<file path="src/rtl/mips_bus_pkg.sv">
// Shared types for the MIPS bus sequencer: FSM state encoding and the registered bus request.
package mips_bus_pkg;

   typedef enum logic [2:0] {
      S_IDLE,
      S_FETCH,
      S_FETCH_RESP,
      S_EXEC,
      S_DATA,
      S_DATA_RESP,
      S_HALTED,
      S_ERROR
   } state_t;

   localparam logic [3:0] BE_WORD = 4'hF;

   typedef struct packed {
      logic [31:0] addr;
      logic [31:0] wdata;
      logic [3:0]  be;
      logic        rd;
      logic        wr;
   } bus_req_t;

   function automatic logic [31:0] word_align(input logic [31:0] a);
      return a & 32'hFFFF_FFFC;
   endfunction

endpackage

</file>
<file path="src/rtl/mips_bus_if.sv">
// Avalon-style unified memory bus (waitrequest, read latency 1).
interface mips_bus_if;

   logic [31:0] address;
   logic        read;
   logic        write;
   logic [3:0]  byteenable;
   logic [31:0] writedata;
   logic        waitrequest;
   logic [31:0] readdata;

   modport master (
      output address, read, write, byteenable, writedata,
      input  waitrequest, readdata
   );

   modport slave (
      input  address, read, write, byteenable, writedata,
      output waitrequest, readdata
   );

endinterface

</file>
<file path="src/rtl/bus_watchdog.sv">
// Counts consecutive stalled bus cycles; flags expiry so the sequencer can abandon the transfer.
module bus_watchdog #(
   parameter int unsigned WAIT_TIMEOUT = 256
) (
   input  logic clk,
   input  logic rst_n,
   input  logic i_enable,
   input  logic i_counting,
   input  logic i_wait,
   output logic o_expire
);

   localparam int unsigned CW = (WAIT_TIMEOUT > 1) ? $clog2(WAIT_TIMEOUT) : 1;
   localparam logic [CW-1:0] LIMIT = CW'((WAIT_TIMEOUT > 0) ? WAIT_TIMEOUT - 1 : 0);

   logic [CW-1:0] r_count;

   always_ff @(posedge clk or negedge rst_n) begin
      if (!rst_n) begin
         r_count <= '0;
      end else if (i_enable) begin
         if (i_counting && i_wait) r_count <= r_count + CW'(1);
         else                      r_count <= '0;
      end
   end

   // The current stalled cycle is included, so expiry fires on the WAIT_TIMEOUT-th stall.
   assign o_expire = (WAIT_TIMEOUT != 0) && i_counting && i_wait && (r_count == LIMIT);

endmodule

</file>
<file path="src/rtl/mips_bus_sequencer.sv">
// Sequences one fetch and at most one data access per instruction over a single Avalon bus.
module mips_bus_sequencer
   import mips_bus_pkg::*;
#(
   parameter int unsigned WAIT_TIMEOUT = 256
) (
   input  logic        clk,
   input  logic        reset,
   input  logic        clk_enable,
   input  logic [31:0] if_addr,
   output logic [31:0] if_rdata,
   output logic        if_valid,
   input  logic [31:0] dm_addr,
   input  logic        dm_read,
   input  logic        dm_write,
   input  logic [31:0] dm_wdata,
   input  logic [3:0]  dm_byteenable,
   output logic [31:0] dm_rdata,
   input  logic        halt,
   output logic        commit,
   output logic        active,
   output logic        err,
   mips_bus_if.master  bus
);

   state_t      r_state;
   bus_req_t    r_req;
   logic [31:0] r_if_rdata;
   logic [31:0] r_dm_rdata;
   logic        r_if_valid;
   logic        r_active;
   logic        r_err;
   logic        w_counting;
   logic        w_expire;
   logic        w_commit;

   assign w_counting = (r_state == S_FETCH) || (r_state == S_DATA);

   bus_watchdog #(.WAIT_TIMEOUT(WAIT_TIMEOUT)) u_watchdog (
      .clk        (clk),
      .rst_n      (reset),
      .i_enable   (clk_enable),
      .i_counting (w_counting),
      .i_wait     (bus.waitrequest),
      .o_expire   (w_expire)
   );

   always_comb begin
      w_commit = 1'b0;
      case (r_state)
         S_EXEC:      w_commit = !halt && !dm_read && !dm_write;
         S_DATA:      w_commit = r_req.wr && !bus.waitrequest;
         S_DATA_RESP: w_commit = 1'b1;
         default:     w_commit = 1'b0;
      endcase
   end

   // Gated so a frozen cycle cannot present the strobe more than once.
   assign commit   = w_commit && clk_enable;
   assign dm_rdata = (r_state == S_DATA_RESP) ? bus.readdata : r_dm_rdata;

   always_ff @(posedge clk or negedge reset) begin
      if (!reset) begin
         r_state    <= S_IDLE;
         r_req      <= '0;
         r_if_rdata <= '0;
         r_dm_rdata <= '0;
         r_if_valid <= 1'b0;
         r_active   <= 1'b1;
         r_err      <= 1'b0;
      end else if (clk_enable) begin
         if (w_expire) begin
            r_state    <= S_ERROR;
            r_req.rd   <= 1'b0;
            r_req.wr   <= 1'b0;
            r_err      <= 1'b1;
            r_active   <= 1'b0;
            r_if_valid <= 1'b0;
         end else begin
            unique case (r_state)
               S_IDLE: begin
                  r_req.addr <= word_align(if_addr);
                  r_req.be   <= BE_WORD;
                  r_req.rd   <= 1'b1;
                  r_req.wr   <= 1'b0;
                  r_state    <= S_FETCH;
               end
               S_FETCH: begin
                  if (!bus.waitrequest) begin
                     r_req.rd <= 1'b0;
                     r_state  <= S_FETCH_RESP;
                  end
               end
               S_FETCH_RESP: begin
                  r_if_rdata <= bus.readdata;
                  r_if_valid <= 1'b1;
                  r_state    <= S_EXEC;
               end
               S_EXEC: begin
                  if (halt) begin
                     r_state    <= S_HALTED;
                     r_active   <= 1'b0;
                     r_if_valid <= 1'b0;
                  end else if (dm_write) begin
                     r_req.addr  <= word_align(dm_addr);
                     r_req.wdata <= dm_wdata;
                     r_req.be    <= dm_byteenable;
                     r_req.rd    <= 1'b0;
                     r_req.wr    <= 1'b1;
                     if (dm_read) r_err <= 1'b1;
                     r_state     <= S_DATA;
                  end else if (dm_read) begin
                     r_req.addr <= word_align(dm_addr);
                     r_req.be   <= dm_byteenable;
                     r_req.rd   <= 1'b1;
                     r_req.wr   <= 1'b0;
                     r_state    <= S_DATA;
                  end else begin
                     r_if_valid <= 1'b0;
                     r_state    <= S_IDLE;
                  end
               end
               S_DATA: begin
                  if (!bus.waitrequest) begin
                     r_req.rd <= 1'b0;
                     r_req.wr <= 1'b0;
                     if (r_req.wr) begin
                        r_if_valid <= 1'b0;
                        r_state    <= S_IDLE;
                     end else begin
                        r_state <= S_DATA_RESP;
                     end
                  end
               end
               S_DATA_RESP: begin
                  r_dm_rdata <= bus.readdata;
                  r_if_valid <= 1'b0;
                  r_state    <= S_IDLE;
               end
               default: begin
                  r_req.rd <= 1'b0;
                  r_req.wr <= 1'b0;
               end
            endcase
         end
      end
   end

   assign bus.address    = r_req.addr;
   assign bus.read       = r_req.rd;
   assign bus.write      = r_req.wr;
   assign bus.byteenable = r_req.be;
   assign bus.writedata  = r_req.wdata;
   assign if_rdata       = r_if_rdata;
   assign if_valid       = r_if_valid;
   assign active         = r_active;
   assign err            = r_err;

endmodule

</file>
<file path="src/flat_wrapper.sv">
// flat-port wrapper written by rule: the top's interface ports become plain ports
module mips_bus_sequencer_flat import mips_bus_pkg::*;
#(
   parameter int unsigned WAIT_TIMEOUT = 256
)
  (clk, reset, clk_enable, if_addr, if_rdata, if_valid, dm_addr, dm_read, dm_write, dm_wdata, dm_byteenable, dm_rdata, halt, commit, active, err, bus_address, bus_read, bus_write, bus_byteenable, bus_writedata, bus_waitrequest, bus_readdata);
  mips_bus_if bus_i ();
  input  logic clk;
  input  logic reset;
  input  logic clk_enable;
  input  logic [31:0] if_addr;
  output logic [31:0] if_rdata;
  output logic if_valid;
  input  logic [31:0] dm_addr;
  input  logic dm_read;
  input  logic dm_write;
  input  logic [31:0] dm_wdata;
  input  logic [3:0] dm_byteenable;
  output logic [31:0] dm_rdata;
  input  logic halt;
  output logic commit;
  output logic active;
  output logic err;
  output wire logic [$bits(bus_i.address)-1:0] bus_address;
  output wire logic [$bits(bus_i.read)-1:0] bus_read;
  output wire logic [$bits(bus_i.write)-1:0] bus_write;
  output wire logic [$bits(bus_i.byteenable)-1:0] bus_byteenable;
  output wire logic [$bits(bus_i.writedata)-1:0] bus_writedata;
  input wire logic [$bits(bus_i.waitrequest)-1:0] bus_waitrequest;
  input wire logic [$bits(bus_i.readdata)-1:0] bus_readdata;
  assign bus_address = bus_i.address;
  assign bus_read = bus_i.read;
  assign bus_write = bus_i.write;
  assign bus_byteenable = bus_i.byteenable;
  assign bus_writedata = bus_i.writedata;
  assign bus_i.waitrequest = bus_waitrequest;
  assign bus_i.readdata = bus_readdata;
  mips_bus_sequencer #(.WAIT_TIMEOUT(WAIT_TIMEOUT)) u_core (.clk(clk), .reset(reset), .clk_enable(clk_enable), .if_addr(if_addr), .if_rdata(if_rdata), .if_valid(if_valid), .dm_addr(dm_addr), .dm_read(dm_read), .dm_write(dm_write), .dm_wdata(dm_wdata), .dm_byteenable(dm_byteenable), .dm_rdata(dm_rdata), .halt(halt), .commit(commit), .active(active), .err(err), .bus(bus_i));
endmodule
</file>
<file path="config.mk">
export PLATFORM = asap7
export DESIGN_NAME = mips_bus_sequencer_flat
export DESIGN_NICKNAME = d
export VERILOG_FILES = /design/src/rtl/mips_bus_pkg.sv /design/src/rtl/mips_bus_if.sv /design/src/rtl/bus_watchdog.sv /design/src/rtl/mips_bus_sequencer.sv /design/src/flat_wrapper.sv
export SDC_FILE = /design/constraint.sdc
export NUM_CORES = 1
export LEC_CHECK = 0
export ABC_AREA = 1
export BUFFER_PORTS_ARGS = -buffer_cell BUFx3_ASAP7_75t_R
export CAP_MARGIN = 20
export CORE_MARGIN = 1.5
export CORE_UTILIZATION = 48
export CORNER = BC
export CTS_CLUSTER_DIAMETER = 30
export CTS_CLUSTER_SIZE = 12
export DETAILED_ROUTE_END_ITERATION = 16
export PLACE_DENSITY_LB_ADDON = 0.2
export SYNTH_ARGS = -nofsm -noshare
export SYNTH_HDL_FRONTEND = slang
export SYNTH_SLANG_ARGS = --single-unit
</file>
<file path="constraint.sdc">
# times in ps, capacitances in fF
create_clock -name clk -period 240 [get_ports clk]
set_input_delay 72 -clock clk [delete_from_list [all_inputs] [get_ports clk]]
set_output_delay 72 -clock clk [all_outputs]
set_load 3 [all_outputs]
</file>
<file path="asap7_excerpts/config.mk">
# From asap7/config.mk (excerpt)
# The design's config.mk overrides what is set with ?=.
export DONT_USE_CELLS          = *x1p*_ASAP7* *xp*_ASAP7*
export DONT_USE_CELLS          += SDF* ICG*
export IO_PLACER_H             ?= M4
export IO_PLACER_V             ?= M5
export MIN_ROUTING_LAYER       ?= M2
export MIN_CLK_ROUTING_LAYER   ?= M4
export MAX_ROUTING_LAYER       ?= M7
</file>
<file path="asap7_excerpts/tech.lef">
# From asap7/lef/asap7_tech_1x_201209.lef (excerpt)
LAYER M2
  TYPE ROUTING ;
  DIRECTION HORIZONTAL ;
  WIDTH 0.018 ;
  PITCH 0.045 0.036 ;
END M2
LAYER M3
  TYPE ROUTING ;
  DIRECTION VERTICAL ;
  PITCH 0.036 ;
  WIDTH 0.018 ;
END M3
LAYER M4
  TYPE ROUTING ;
  DIRECTION HORIZONTAL ;
  PITCH 0.048 ;
  WIDTH 0.024 ;
END M4
LAYER M5
  TYPE ROUTING ;
  DIRECTION VERTICAL ;
  PITCH 0.048 ;
  WIDTH 0.024 ;
END M5
LAYER M6
  TYPE ROUTING ;
  DIRECTION HORIZONTAL ;
  PITCH 0.064 ;
  WIDTH 0.032 ;
END M6
LAYER M7
  TYPE ROUTING ;
  DIRECTION VERTICAL ;
  PITCH 0.064 ;
  WIDTH 0.032 ;
  TYPE ROUTING ;
  DIRECTION VERTICAL ;
END M7
# From asap7/lef/asap7sc7p5t_28_R_1x_220121a.lef (excerpt)
SITE asap7sc7p5t
  CLASS CORE ;
  SIZE 0.054 BY 0.270 ;
END asap7sc7p5t
</file>
<file path="asap7_excerpts/setRC.tcl">
# From asap7/setRC.tcl (excerpt)
# Resistance in kohm and capacitance in fF, per um of wire. Final timing uses extracted values instead.
set_layer_rc -layer M2 -resistance 4.62311E-02 -capacitance 1.84542E-01
set_layer_rc -layer M3 -resistance 3.63251E-02 -capacitance 1.53955E-01
set_layer_rc -layer M4 -resistance 2.03083E-02 -capacitance 1.89434E-01
set_layer_rc -layer M5 -resistance 1.93005E-02 -capacitance 1.71593E-01
set_layer_rc -layer M6 -resistance 1.18619E-02 -capacitance 1.76146E-01
set_layer_rc -layer M7 -resistance 1.25311E-02 -capacitance 1.47030E-01
set_wire_rc -signal -resistance 3.23151E-02 -capacitance 1.73323E-01
set_wire_rc -clock -resistance 5.13971E-02 -capacitance 1.44549E-01
</file>
<file path="asap7_excerpts/cells.lib">
/* Excerpt of the cell library that the flow read, with its values unchanged. It holds, for a
   selection of cell families, the type with the most instances after synthesis (run 1). It also
   covers part of the worst setup path after synthesis (run 1). Delay tables are given for some arcs
   of that path, cut to the rows and columns near its slews and loads. Of an arc's conditions, only
   those that set its delay on the path are kept. Units and nominal conditions, the same in each
   file, are given once. Everything else is left out. */
/* asap7/lib/NLDM/asap7sc7p5t_AO_RVT_FF_nldm_211120.lib.gz */
library (asap7sc7p5t_AO_RVT_FF_nldm_211120) {
  delay_model : table_lookup;
  capacitive_load_unit (1,ff);
  leakage_power_unit : "1pW";
  time_unit : "1ps";
  voltage_unit : "1V";
  input_threshold_pct_fall : 50;
  input_threshold_pct_rise : 50;
  nom_temperature : 0;
  nom_voltage : 0.77;
  output_threshold_pct_fall : 50;
  output_threshold_pct_rise : 50;
  slew_lower_threshold_pct_fall : 10;
  slew_lower_threshold_pct_rise : 10;
  slew_upper_threshold_pct_fall : 90;
  slew_upper_threshold_pct_rise : 90;
  operating_conditions (PVT_0P77V_0C) {
    process : 1;
    temperature : 0;
    voltage : 0.77;
  }
  lu_table_template (delay_template_7x7_x1) {
    variable_1 : input_net_transition;
    variable_2 : total_output_net_capacitance;
  }
  cell (AO21x1_ASAP7_75t_R) {
    area : 0.08748;
    pin (Y) {
      direction : output;
      function : "(A1 * A2) + (B)";
      timing () {
        related_pin : "B";
        timing_sense : positive_unate;
        timing_type : combinational;
        when : "(!A1 * A2)";
        cell_fall (delay_template_7x7_x1) {
          index_1 ("10, 20, 40, 80");
          index_2 ("0.72, 1.44, 2.88");
          values ( \
            "16.1007, 18.2854, 22.0666", \
            "18.1893, 20.3957, 24.1997", \
            "21.4145, 23.7052, 27.5874", \
            "26.231, 28.6314, 32.6428" \
          );
        }
      }
    }
    pin (A1) {
      direction : input;
      capacitance : 0.620008;
      rise_capacitance : 0.620008;
      fall_capacitance : 0.611597;
    }
    pin (A2) {
      direction : input;
      capacitance : 0.634173;
      rise_capacitance : 0.634173;
      fall_capacitance : 0.634001;
    }
    pin (B) {
      direction : input;
      capacitance : 0.634463;
      rise_capacitance : 0.626818;
      fall_capacitance : 0.634463;
    }
  }
}
/* asap7/lib/NLDM/asap7sc7p5t_INVBUF_RVT_FF_nldm_220122.lib.gz */
library (asap7sc7p5t_INVBUF_RVT_FF_nldm_211120) {
  lu_table_template (delay_template_7x7_x1) {
    variable_1 : input_net_transition;
    variable_2 : total_output_net_capacitance;
  }
  cell (BUFx3_ASAP7_75t_R) {
    area : 0.08748;
    pin (Y) {
      direction : output;
      function : "A";
      timing () {
        related_pin : "A";
        timing_sense : positive_unate;
        timing_type : combinational;
        cell_rise (delay_template_7x7_x1) {
          index_1 ("5, 10");
          index_2 ("5.76, 11.52");
          values ( \
            "16.1685, 21.4832", \
            "17.6644, 22.9715" \
          );
        }
        cell_fall (delay_template_7x7_x1) {
          index_1 ("5, 10");
          index_2 ("5.76, 11.52");
          values ( \
            "16.5021, 21.2998", \
            "18.1104, 22.91" \
          );
        }
      }
    }
    pin (A) {
      direction : input;
      capacitance : 0.693513;
      rise_capacitance : 0.693366;
      fall_capacitance : 0.693513;
    }
  }
  cell (BUFx4f_ASAP7_75t_R) {
    area : 0.11664;
    pin (Y) {
      direction : output;
      function : "A";
      timing () {
        related_pin : "A";
        timing_sense : positive_unate;
        timing_type : combinational;
        cell_fall (delay_template_7x7_x1) {
          index_1 ("10, 20");
          index_2 ("5.76, 11.52");
          values ( \
            "16.6978, 20.4654", \
            "19.7144, 23.497" \
          );
        }
      }
    }
    pin (A) {
      direction : input;
      capacitance : 1.08995;
      rise_capacitance : 1.08995;
      fall_capacitance : 1.08939;
    }
  }
  cell (INVx1_ASAP7_75t_R) {
    area : 0.04374;
    leakage_power () {
      value : 32.6162;
    }
    pin (Y) {
      direction : output;
      function : "!A";
      timing () {
        related_pin : "A";
        timing_sense : negative_unate;
        timing_type : combinational;
        cell_fall (delay_template_7x7_x1) {
          index_1 ("5, 10, 20");
          index_2 ("2.88, 5.76, 11.52, 23.04");
          values ( \
            "9.72935, 16.3992, 29.7051, 56.2699", \
            "11.3697, 17.9746, 31.2557, 57.8164", \
            "14.3589, 21.2492, 34.4354, 61.0358" \
          );
        }
      }
    }
    pin (A) {
      direction : input;
      capacitance : 0.683716;
      rise_capacitance : 0.683678;
      fall_capacitance : 0.683716;
    }
  }
}
/* asap7/lib/NLDM/asap7sc7p5t_OA_RVT_FF_nldm_211120.lib.gz */
library (asap7sc7p5t_OA_RVT_FF_nldm_211120) {
  lu_table_template (delay_template_7x7_x1) {
    variable_1 : input_net_transition;
    variable_2 : total_output_net_capacitance;
  }
  cell (OAI21x1_ASAP7_75t_R) {
    area : 0.11664;
    leakage_power () {
      value : 91.5746;
    }
    pin (Y) {
      direction : output;
      function : "(!A1 * !A2) + (!B)";
      timing () {
        related_pin : "A2";
        timing_sense : negative_unate;
        timing_type : combinational;
        cell_rise (delay_template_7x7_x1) {
          index_1 ("5, 10, 20");
          index_2 ("0.72, 1.44, 2.88");
          values ( \
            "7.62249, 9.5004, 13.1941", \
            "8.79694, 10.7015, 14.4116", \
            "10.6223, 12.7978, 16.8088" \
          );
        }
      }
    }
    pin (A1) {
      direction : input;
      capacitance : 1.23921;
      rise_capacitance : 1.23921;
      fall_capacitance : 1.22492;
    }
    pin (A2) {
      direction : input;
      capacitance : 1.07892;
      rise_capacitance : 1.07761;
      fall_capacitance : 1.07892;
    }
    pin (B) {
      direction : input;
      capacitance : 1.37889;
      rise_capacitance : 1.37827;
      fall_capacitance : 1.37889;
    }
  }
}
/* asap7/lib/NLDM/asap7sc7p5t_SIMPLE_RVT_FF_nldm_211120.lib.gz */
library (asap7sc7p5t_SIMPLE_RVT_FF_nldm_250407) {
  cell (NAND2x1_ASAP7_75t_R) {
    area : 0.08748;
    cell_leakage_power : 73.0228;
    leakage_power () {
      value : 73.0228;
    }
    pin (Y) {
      direction : output;
      function : "(!A) + (!B)";
    }
    pin (A) {
      direction : input;
      capacitance : 1.07898;
      rise_capacitance : 1.07898;
      fall_capacitance : 1.04531;
    }
    pin (B) {
      direction : input;
      capacitance : 1.08055;
      rise_capacitance : 1.07894;
      fall_capacitance : 1.08055;
    }
  }
  cell (NOR2x1_ASAP7_75t_R) {
    area : 0.08748;
    cell_leakage_power : 45.8729;
    leakage_power () {
      value : 45.8729;
    }
    pin (Y) {
      direction : output;
      function : "(!A * !B)";
    }
    pin (A) {
      direction : input;
      capacitance : 1.08944;
      rise_capacitance : 1.05275;
      fall_capacitance : 1.08944;
    }
    pin (B) {
      direction : input;
      capacitance : 1.10419;
      rise_capacitance : 1.10419;
      fall_capacitance : 1.10223;
    }
  }
}
/* asap7/lib/NLDM/asap7sc7p5t_SEQ_RVT_FF_nldm_220123.lib */
library (asap7sc7p5t_SEQ_RVT_FF_nldm_220123) {
  cell (DFFASRHQNx1_ASAP7_75t_R) {
    area : 0.37908;
    leakage_power () {
      value : 190.671;
    }
    pin (QN) {
      direction : output;
      function : "IQN";
    }
    pin (CLK) {
      direction : input;
      capacitance : 0.503152;
      rise_capacitance : 0.503152;
      fall_capacitance : 0.502958;
    }
    pin (D) {
      direction : input;
      capacitance : 0.623429;
      rise_capacitance : 0.623429;
      fall_capacitance : 0.620511;
    }
    pin (RESETN) {
      direction : input;
      capacitance : 0.802909;
      rise_capacitance : 0.802909;
      fall_capacitance : 0.800303;
    }
    pin (SETN) {
      direction : input;
      capacitance : 1.16446;
      rise_capacitance : 1.16211;
      fall_capacitance : 1.16446;
    }
    ff (IQN,IQNN) {
      clear : "!SETN";
      clocked_on : "CLK";
      next_state : "!D";
      preset : "!RESETN";
    }
  }
}
</file>
Use of the excerpt's cells after synthesis (run 1)

Instances and area:

| library cell                  | count | area (um^2) |
|---|---|---|
| DFFASRHQNx1                   | 146   | 55.346 |
| OAI21x1                       | 140   | 16.330 |
| NAND2x1                       | 122   | 10.673 |
| INVx1                         | 119   | 5.205 |
| NOR2x1                        | 61    | 5.336 |
| AO21x1                        | 44    | 3.849 |
| BUFx3                         | 12    | 1.050 |
| BUFx4f                        | 5     | 0.583 |
| types not in the excerpt (19) | 179   | 21.156 |
| total                         | 828   | 119.527 |

Cell delays on the worst setup path before layout (run 1)

No wires, ideal clock.

Kind: in2reg
Arrival at the input port: 72.0 ps

Arcs:

| library cell | pins  | edges      | slew at the input (ps) | load capacitance (fF) | arc delay (ps) |
|---|---|---|---|---|---|
| BUFx3        | A->Y  | rise->rise | 0.0                    | 7.55                  | 16.3 |
| INVx1        | A->Y  | rise->fall | 18.1                   | 10.34                 | 31.1 |
| AO21x1       | B->Y  | fall->fall | 52.3                   | 0.69                  | 22.8 |
| BUFx3        | A->Y  | fall->fall | 8.0                    | 7.26                  | 18.7 |
| AO21x1       | B->Y  | fall->fall | 15.2                   | 0.69                  | 17.1 |
| BUFx3        | A->Y  | fall->fall | 7.2                    | 7.58                  | 18.7 |
| BUFx4f       | A->Y  | fall->fall | 15.7                   | 10.79                 | 21.7 |
| OAI21x1      | A2->Y | fall->rise | 16.8                   | 0.62                  | 9.8 |

Arrival: 228.3 ps
Required time: 224.8 ps
Path slack: -3.5 ps

==> out/qor.yml, run 1 <==
synthesis:
  ys_seq_area_share_pct: 46.3
  synth.avg_cell_area_um2: 0.144
  ys_seq_elements: 146
  synth_warnings: 1
  yosysTopAreaCell: "DFFASRHQNx1"
  synthesis.area_um2: 120
  synthDistinctLibCells: 27
  yosys-top-cells-area: "DFFASRHQNx1, OAI21x1, NAND2x1"
  syn_inst: 828
  yosysTopAreaCellShare_pct: 46.3
timing:
  setup_viol: 83
  fmax_mhz: 3420
  slew_headroom_pct: 59.6
  tightest_slew_ps: 129
  post-route-min-period_ps: 293
  finalSetupTns_ps: -1823
  hold_viol_final: 0
  timing.final.crit_share_pct: 122
  hold_ws_ps: 11.5
  maxSlewViolCount: 0
  fin_worst_skew_ps: 4.09
  setup_ws_ps: -52.5
  rsz0062_at_grt: "true"
die:
  ios: 277
  start_util_pct: 48.4
  fp-row-count: 58
  die_area_um2: 353
  die_w_um: 18.8
  die_y_um: 18.8
  core-area_um2: 247
placed_design:
  port_buffers: 270
  place_congestion: 0.544
  dp_slack_ps: 11.7
  place_area_um2: 153
  dpl.cell_count: 1349
  hpwl_um: 2130
setup_path:
  worstPathArrival_ps: 221
  worstSetupStartpointType: "flip-flop"
  criticalPathCategory: "reg2out"
  end_kind: "output pin"
  crit_fanout: 7
  required_ps: 168
outcome:
  status: "finished, violations left"
  violations: "negative setup slack"
power_and_ir_drop:
  pwr_density_cell_nw_per_um2: 36600
  p_leak_nw: 86.4
  power_mw: 6.14
  irDropWorstVdd_mv: 13.6
clocking:
  cts_root_buffer: "BUFx4"
  cts_tree: "built"
  cts_max_level: 4
  clk_path_buf_depth: 2
  clock_latency_ps: 62
  cts_buffers: 17
  cts.sinks: 146
  path_clk_slew_ps: 14
finish:
  final_cell_area_um2: 168
  fin_util_pct: 67.9
  syn_to_final_growth_pct: 40.3
  fin_nets: 1431
  drive_gt1_share_pct: 34.9
  final_cells: 1421
  antennaDiodeCount: 0
drt:
  viasPerCell: 6.41
  ant_nets: 0
  drtIter0Drc: 190
  firstDrtPassIters: 4
  drc_errors: 0
  post_drt_wl_per_cell_um: 2.01
  routed_wl_um: 2860
  vias: 9105
hold_path:
  hold_path_class: "in2async"
global_routing:
  first_global_vias: 8289
  grt_start_max_net_pins: 49
  grt_pass1_wl_um: 4310
  grt_usage_pct: 9.49
  grt_overflow_total: 0
flow_run:
  drv_cap: 0
what timing repair did:
action | in CTS | in global routing
pin swaps | 3 | 6
setup endpoints to repair | 33 | 122
gates cloned | 3 | 8
hold buffers | 0 | 0
setup buffers | 10 | 20
resized for setup | 9 | 70
final cells by class:
type | instances | area, um2
clock buffers | 18 | 3.60
clock inverters | 14 | 3.48
fillers | 1326 | 79.2
inverters | 122 | 5.45
multi-input cells | 501 | 54.9
flip-flops and latches | 146 | 55.3
well taps | 116 | 3.38
tie cells | 148 | 6.47
repair buffers | 356 | 35.1
cell usage in the layout (no fill, tap or decap), types with 2 or more instances in the layout:
master,instances
AND2x2,2
AND3x1,6
AO21x1,43
AOI21x1,11
AOI22x1,30
BUFx10,16
BUFx12f,7
BUFx3,305
BUFx4f,3
BUFx6f,39
CKINVDCx5p33,4
CKINVDCx6p67,5
DFFASRHQNx1,146
INVx1,118
INVx2,2
INVx3,2
INVx4,2
INVx5,3
NAND2x1,109
NAND2x2,14
NAND3x1,35
NOR2x1,59
NOR2x2,6
NOR3x1,2
OA21x2,38
OAI21x1,140
TIEHIx1,146
TIELOx1,2
synth_stat cells:
master	number
AOI221x1	1
BUFx6f	5
INVx1	119
AOI22x1	30
NOR2x2	3
TIEHIx1	1
OA21x2	38
DFFASRHQNx1	146
XOR2x2	1
TIELOx1	1
BUFx2	36
NAND2x1	122
NOR3x1	2
AO22x1	1
AO32x1	1
INVx3	1
AND3x1	6
AOI21x1	11
BUFx3	12
AND2x2	2
BUFx4f	5
OAI21x1	140
NOR2x1	61
INVx2	2
NAND3x1	36
NAND2x2	1
AO21x1	44
worst paths after layout:
check                                  start                  endpoint  slack [ps]  cells past startpoint
setup / recovery           u_core.r_state[1]               dm_rdata[7]         -53                      8
hold / removal                         reset     u_core.r_dm_rdata[23]          11                      1
setup reg to reg           u_core.r_state[0]        u_core.if_rdata[9]         -10                      9
hold reg to reg                u_core.active             u_core.active          37                      1
max in group asynchronous              reset  u_core.bus.byteenable[2]         145                      2
min in group clk                dm_wdata[23]  u_core.bus.writedata[23]          17                      2
state kept, by name, indices dropped and copies added, names as in the netlist:
name,flops
u_core.active,1
u_core.bus.address,30
u_core.bus.byteenable,4
u_core.bus.read,1
u_core.bus.write,1
u_core.bus.writedata,32
u_core.err,1
u_core.if_rdata,32
u_core.if_valid,1
u_core.r_dm_rdata,32
u_core.r_state,3
u_core.u_watchdog.r_count,8
power by group:
group | internal, mW | switching (mW)
sequential | 1.45 | 0.247
clock | 0.473 | 0.448
combinational | 1.63 | 1.88
kinds of logic after synthesis:
family | count (synthesis) | share of synthesized area [%]
other | 2 | 0.0732
XOR/XNOR | 1 | 0.134
buffers and inverters | 180 | 8.69
AND/OR/NAND/NOR | 233 | 19.6
AO/OA/AOI/OAI | 266 | 25.2
flip-flops | 146 | 46.3
layer usage:
metal,up-vias,routed length (um),track usage (%),share of wire (%)
M1,3438,-,-,-
M2,4968,1030,21.3,36
M3,551,1330,17.9,46
M4,148,351,4.75,12
M5,0,145,2.96,5.1
M6,0,0,0,0
M7,-,0,0,0
critical path, cell delays in order, from the launching register on:
cell and delay (ps):
DFFASRHQNx1 45, INVx2 10, NOR2x2 11, NAND2x2 8, BUFx6f 18, BUFx12f 17
NAND2x1 9, OA21x2 20, BUFx6f 13
No activity file was read; power rests on OpenSTA's default activity.
==> inputs of run 2 (changes only) <==
--- a/config.mk
+++ b/config.mk
@@ -14,7 +14,7 @@
 export CTS_CLUSTER_DIAMETER = 30
 export CTS_CLUSTER_SIZE = 12
 export DETAILED_ROUTE_END_ITERATION = 16
-export PLACE_DENSITY_LB_ADDON = 0.2
+export PLACE_DENSITY = 0.85
 export SYNTH_ARGS = -nofsm -noshare
 export SYNTH_HDL_FRONTEND = slang
 export SYNTH_SLANG_ARGS = --single-unit
==> run 2 against run 1 <==
Compared with the run above: the flow still finishes with violations (negative setup slack); via count rose by 0.94%; combinational power rose by 5%; register-to-register slack barely moved; total power rose by 3.3%; clock power barely moved; critical path depth fell by 1; die area did not move; setup slack got worse by 0.59 ps; global-route usage rose by 0.41 points; sequential power barely moved; cell area rose by 0.50%; maximum frequency fell by 0.20%; largest cell class unchanged; highest routed layer unchanged.
==> out/qor.yml, run 2 (synthesized netlist as in run 1, its figures left out) <==
outcome:
  status: "finished, violations left"
  violations: "negative setup slack"
power_and_ir_drop:
  pwr_density_cell_nw_per_um2: 37600
  power_mw: 6.34
  irDropWorstVdd_mv: 13.2
  p_leak_nw: 87.3
  p_switching_mw: 2.60
  combinationalPowerShare_pct: 58.5
  p_int_mw: 3.73
  p_clk_share_pct: 14.5
  switching_share_pct: 41.1
  sequentialPowerShare_pct: 27.0
die:
  fp-row-count: 58
  die_y_um: 18.8
  start_util_pct: 48.4
  core-area_um2: 247
  die_area_um2: 353
  ios: 277
  die_w_um: 18.8
drt:
  ant_nets: 0
  vias: 9191
  drtIter0Drc: 122
  drc_errors: 0
  routed_wl_um: 2940
  firstDrtPassIters: 2
  viasPerCell: 6.42
  post_drt_wl_per_cell_um: 2.05
setup_path:
  r2r_slack_ps: -9
  reg2reg_to: "u_core.if_rdata[14]"
  cp_num_buf_inv: 3
  cp-endpoint: "dm_rdata[3]"
  worstPathArrival_ps: 221
  required_ps: 168
  criticalPathCategory: "reg2out"
  crit_cells: 7
  reg2reg_depth: 14
  crit_family: "buffers and inverters"
  crit_fanout: 8
  cp_slowest_stage_delay_ps: 48
  worstSetupStartpointType: "flip-flop"
  startpoint: "u_core.r_state[1]"
  end_kind: "output pin"
  path_cells: "INVx2, NOR2x2, NAND2x2, BUFx6f, NAND2x1, OA21x2, BUFx6f"
  cpMaxStageDelayCell: "DFFASRHQNx1"
  cp_common_cell: "BUFx6f"
  reg2reg_from: "u_core.r_state[0]"
global_routing:
  first_global_vias: 8596
  grt_usage_pct: 9.90
  grt_overflow_total: 0
  grt_start_max_net_pins: 38
  grt_pass1_wl_um: 4470
clocking:
  cts_tree: "built"
  cts_max_level: 4
  path_clk_slew_ps: 15
  clock_latency_ps: 62
  cts_buffers: 17
  cts_root_buffer: "BUFx4"
  clk_path_buf_depth: 2
  ctsHoldBuffers: 0
  cts.sinks: 146
timing:
  hold_viol_final: 0
  setup_viol: 46
  fmax_mhz: 3410
  rsz0062_at_grt: "true"
  finalSetupTns_ps: -1707
  hold_ws_ps: 9.97
  setup_ws_ps: -53.1
  post-route-min-period_ps: 293
  fin_worst_skew_ps: 3.73
  tightest_slew_ps: 134
  timing.final.crit_share_pct: 122
  maxSlewViolCount: 0
  slew_headroom_pct: 58.2
placed_design:
  hpwl_um: 2230
  place_area_um2: 155
  dp_slack_ps: 9.45
  port_buffers: 270
  place_congestion: 0.544
flow_run:
  drv_cap: 0
finish:
  final_cell_area_um2: 169
  syn_to_final_growth_pct: 41.0
  drive_gt1_share_pct: 35.6
  fin_nets: 1442
  antennaDiodeCount: 0
  layout_commonest_cell: "BUFx3"
  final_cell_mix: "BUFx3, DFFASRHQNx1, TIEHIx1"
hold_path:
  hold_path_class: "in2async"
[run 2: cell types whose count changed in the layout (fill, tap and decap cells not counted), moves of 2 or more]
cell	delta
BUFx6f	+23
BUFx3	-7
NAND2x2	+5
CKINVDCx6p67	-4
NAND2x1	-4
BUFx4f	-2
[run 2: cell type report]
type,instances,area [um2]
multi-input cells,501,55.1
clock buffers,21,4.08
inverters,122,5.45
repair buffers,367,36.8
tie cells,148,6.47
well taps,116,3.38
clock inverters,11,1.94
fillers,1211,78.4
flip-flops and latches,146,55.3
[run 2: through the flow]
step / util (%) / cells
after floorplan: - / 974
after detailed placement: 62.9 / 1370
after CTS: 66.7 / 1415
after global routing: 68.3 / 1432
final: 68.3 / 1432
after global placement: 62.9 / 1370
[run 2: what timing repair did]
| item | 4_1_cts | 5_1_grt |
|---|---|---|
| setup buffers | 10 | 15 |
| cloned | 4 | 2 |
| pin swaps | 5 | 8 |
| gates resized for setup | 45 | 41 |
| endpoints found under the setup margin | 33 | 94 |
[run 2: metal layers]
layer  wire length, um  vias up  GRT usage [%]
M6                   0        0              0
M2                 949     4909           21.0
M5                 192        0           3.80
M7                   0        -              0
M1                   -     3461              -
M4                 377      176           4.71
M3                1420      645           19.3
[run 2: power by group through the flow]
stage	logic (mW)	clock network (mW)	registers, mW
finish	3.71	0.919	1.71
global placement	3.32	0	1.71
detailed placement	3.36	0	1.72
floorplan	2.23	0	1.68
CTS	3.59	0.927	1.70
global route	3.86	0.955	1.73
[run 2: worst min path at each step]
stage	end	cells past startpoint	from
after CTS	u_core.r_dm_rdata[23]	1	reset
after global routing	u_core.r_dm_rdata[23]	1	reset
after floorplan	u_core.active	1	u_core.active
final	u_core.r_dm_rdata[23]	1	reset
after global placement	u_core.active	1	u_core.active
after detailed placement	u_core.active	1	u_core.active
==> inputs of run 3 (changes only) <==
--- a/config.mk
+++ b/config.mk
@@ -9,12 +9,14 @@
 export BUFFER_PORTS_ARGS = -buffer_cell BUFx3_ASAP7_75t_R
 export CAP_MARGIN = 20
 export CORE_MARGIN = 1.5
-export CORE_UTILIZATION = 48
+export CORE_UTILIZATION = 49
 export CORNER = BC
 export CTS_CLUSTER_DIAMETER = 30
 export CTS_CLUSTER_SIZE = 12
 export DETAILED_ROUTE_END_ITERATION = 16
-export PLACE_DENSITY = 0.85
+export PLACE_DENSITY = 0.86
 export SYNTH_ARGS = -nofsm -noshare
 export SYNTH_HDL_FRONTEND = slang
+export SYNTH_HIERARCHICAL = 1
+export SYNTH_MINIMUM_KEEP_SIZE = 0
 export SYNTH_SLANG_ARGS = --single-unit
==> run 3 against run 2 <==
Compared with the run above: critical path depth up 2; first-iteration DRC count down 22%; clock-buffer cell count fell by 3; the run still ends with negative setup slack unresolved.
==> out/qor.yml, run 3 <==
synthesis:
  synth_flop_cell: "DFFASRHQNx1"
  yosysTopAreaCell: "DFFASRHQNx1"
  ys_seq_elements: 146
  yosys-top-cells-count: "INVx1, DFFASRHQNx1, NOR2x1"
  yosys-top-cells-area: "DFFASRHQNx1, INVx1, OAI21x1"
  async_reset_ff_share_pct: 100
  synthesis.area_um2: 127
  syn_inst: 955
  synth_warnings: 34
  synth.most_common_cell: "INVx1"
  synth.avg_cell_area_um2: 0.133
  yosysTopAreaCellShare_pct: 43.5
  synthDistinctLibCells: 35
  ys_seq_area_share_pct: 43.5
finish:
  final_cell_mix: "BUFx3, INVx1, DFFASRHQNx1, TIEHIx1, NOR2x2"
  fin_util_pct: 73.7
  syn_to_final_growth_pct: 48.6
  antennaDiodeCount: 0
  fin_nets: 1655
  final-seq-area_um2: 55.3
  final_cell_area_um2: 189
  multiInputGateArea_um2: 60.2
  layout_commonest_cell: "BUFx3"
  drive_gt1_share_pct: 46.3
  fillers: 1162
setup_path:
  required_ps: 168
  worstSetupStartpointType: "flip-flop"
  crit_fanout: 6
  worstPathArrival_ps: 232
  criticalPathCategory: "reg2out"
  end_kind: "output pin"
timing:
  setup_ws_ps: -63.6
  post-route-min-period_ps: 304
  maxSlewViolCount: 0
  hold_viol_final: 0
  tightest_slew_ps: 127
  setup_viol: 169
  slew_headroom_pct: 60.2
  fmax_mhz: 3290
  hold_ws_ps: 16.0
  rsz0062_at_grt: "true"
  fin_worst_skew_ps: 4.20
  timing.final.crit_share_pct: 126
die:
  ios: 277
  core-area_um2: 256
  fp-row-count: 59
  die_w_um: 19.1
  die_area_um2: 365
  start_util_pct: 49.6
  die_y_um: 19.1
outcome:
  violations: "negative setup slack"
  status: "finished, violations left"
clocking:
  clk_path_buf_depth: 2
  cts_root_buffer: "BUFx4"
  cts_tree: "built"
  cts_buffers: 17
  cts.sinks: 146
  cts_max_level: 4
  path_clk_slew_ps: 13
  clock_latency_ps: 62
placed_design:
  dp_slack_ps: -16.0
  port_buffers: 270
  hpwl_um: 2320
  place_congestion: 0.561
  place_area_um2: 166
drt:
  viasPerCell: 6.11
  drc_errors: 0
  routed_wl_um: 3290
  post_drt_wl_per_cell_um: 2.00
  drtIter0Drc: 95
  vias: 10100
  ant_nets: 0
  firstDrtPassIters: 3
power_and_ir_drop:
  pwr_density_cell_nw_per_um2: 35100
  power_mw: 6.63
  irDropWorstVdd_mv: 15.6
  p_leak_nw: 120
flow_run:
  drv_cap: 0
global_routing:
  grt_pass1_wl_um: 4980
  grt_overflow_total: 0
  grt_usage_pct: 10.5
  first_global_vias: 9722
  grt_start_max_net_pins: 40
hold_path:
  hold_path_class: "in2async"
[run 3: cell types whose count changed after synthesis, moves of 30 or more]
cell,before,now
AOI21x1,11,45
AOI22x1,30,0
INVx1,119,218
NAND2x1,122,89
NAND3x1,36,2
NOR2x1,61,91
NOR2x2,3,61
OA21x2,38,68
OAI21x1,140,77
[run 3: where the power goes]
group / total, mW / switching [mW] / internal, mW
sequential: 1.64 / 0.153 / 1.48
clock: 0.871 / 0.413 / 0.458
combinational: 4.12 / 2.12 / 2.00
[run 3: area by class of cell]
type	instances	area share, %
clock buffer	18	1.90
clock inverter	13	0.972
inverter	222	5.34
multi-input combinational	530	31.9
sequential	146	29.3
tap	118	1.82
tie	148	3.42
timing repair buffer	451	25.4
[run 3: metrics by stage]
stage | TNS [ps] | cells
floorplan | -2144 | 1100
global placement | -1459 | 1534
detailed placement | -1672 | 1534
CTS | -4666 | 1626
global route | -6726 | 1646
finish | -5229 | 1646
[run 3: worst max-delay path: stages (launching register included)]
cell	delay [ps]
DFFASRHQNx1	44
BUFx3	19
NOR2x2	10
NAND2x2	10
BUFx6f	18
BUFx12f	16
NAND2x1	9
OA21x2	19
INVx1	7
BUFx3	15
[run 3: worst paths after layout]
path	from	end	slack, ps	depth (start not counted)
min in group clk	dm_wdata[11]	u_core/bus.writedata[11]	18	3
hold reg to reg	u_core/active	u_core/active	38	1
hold / removal	reset	u_core/r_dm_rdata[21]	16	1
max in group asynchronous	reset	u_core/bus.address[7]	141	2
setup / recovery	u_core/r_state[2]	dm_rdata[13]	-64	9
setup reg to reg	u_core/r_state[1]	u_core/if_rdata[24]	-34	16
[run 3: repair_timing]
| item | CTS | global route |
|---|---|---|
| setup buffers | 36 | 25 |
| setup endpoints to repair | 168 | 169 |
| hold buffers | 0 | 0 |
| resized for setup | 90 | 133 |
| pin swaps | 15 | 35 |
| gates cloned | 26 | 6 |
[run 3: layer usage]
metal / vias to the layer above / wire length, um / GRT usage, %
M2: 5406 / 1110 / 22.7
M1: 3848 / - / -
M4: 153 / 375 / 4.12
M6: 0 / 0 / 0
M3: 646 / 1650 / 21.3
M5: 2 / 157 / 3.36
M7: - / 0 / 0
[run 3: logic make-up (layout without fill, tap and decap cells)]
kind of cell              after synthesis  count (layout)  share of synthesized area, %
and+or+nand+nor                       267             268                          22.4
buffers and inverters                 277             704                          12.3
AOI/OAI and AO/OA                     261             261                          21.6
other                                   3             148                         0.103
xor gates and xnor gates                1               1                         0.138
DFF                                   146             146                          43.5
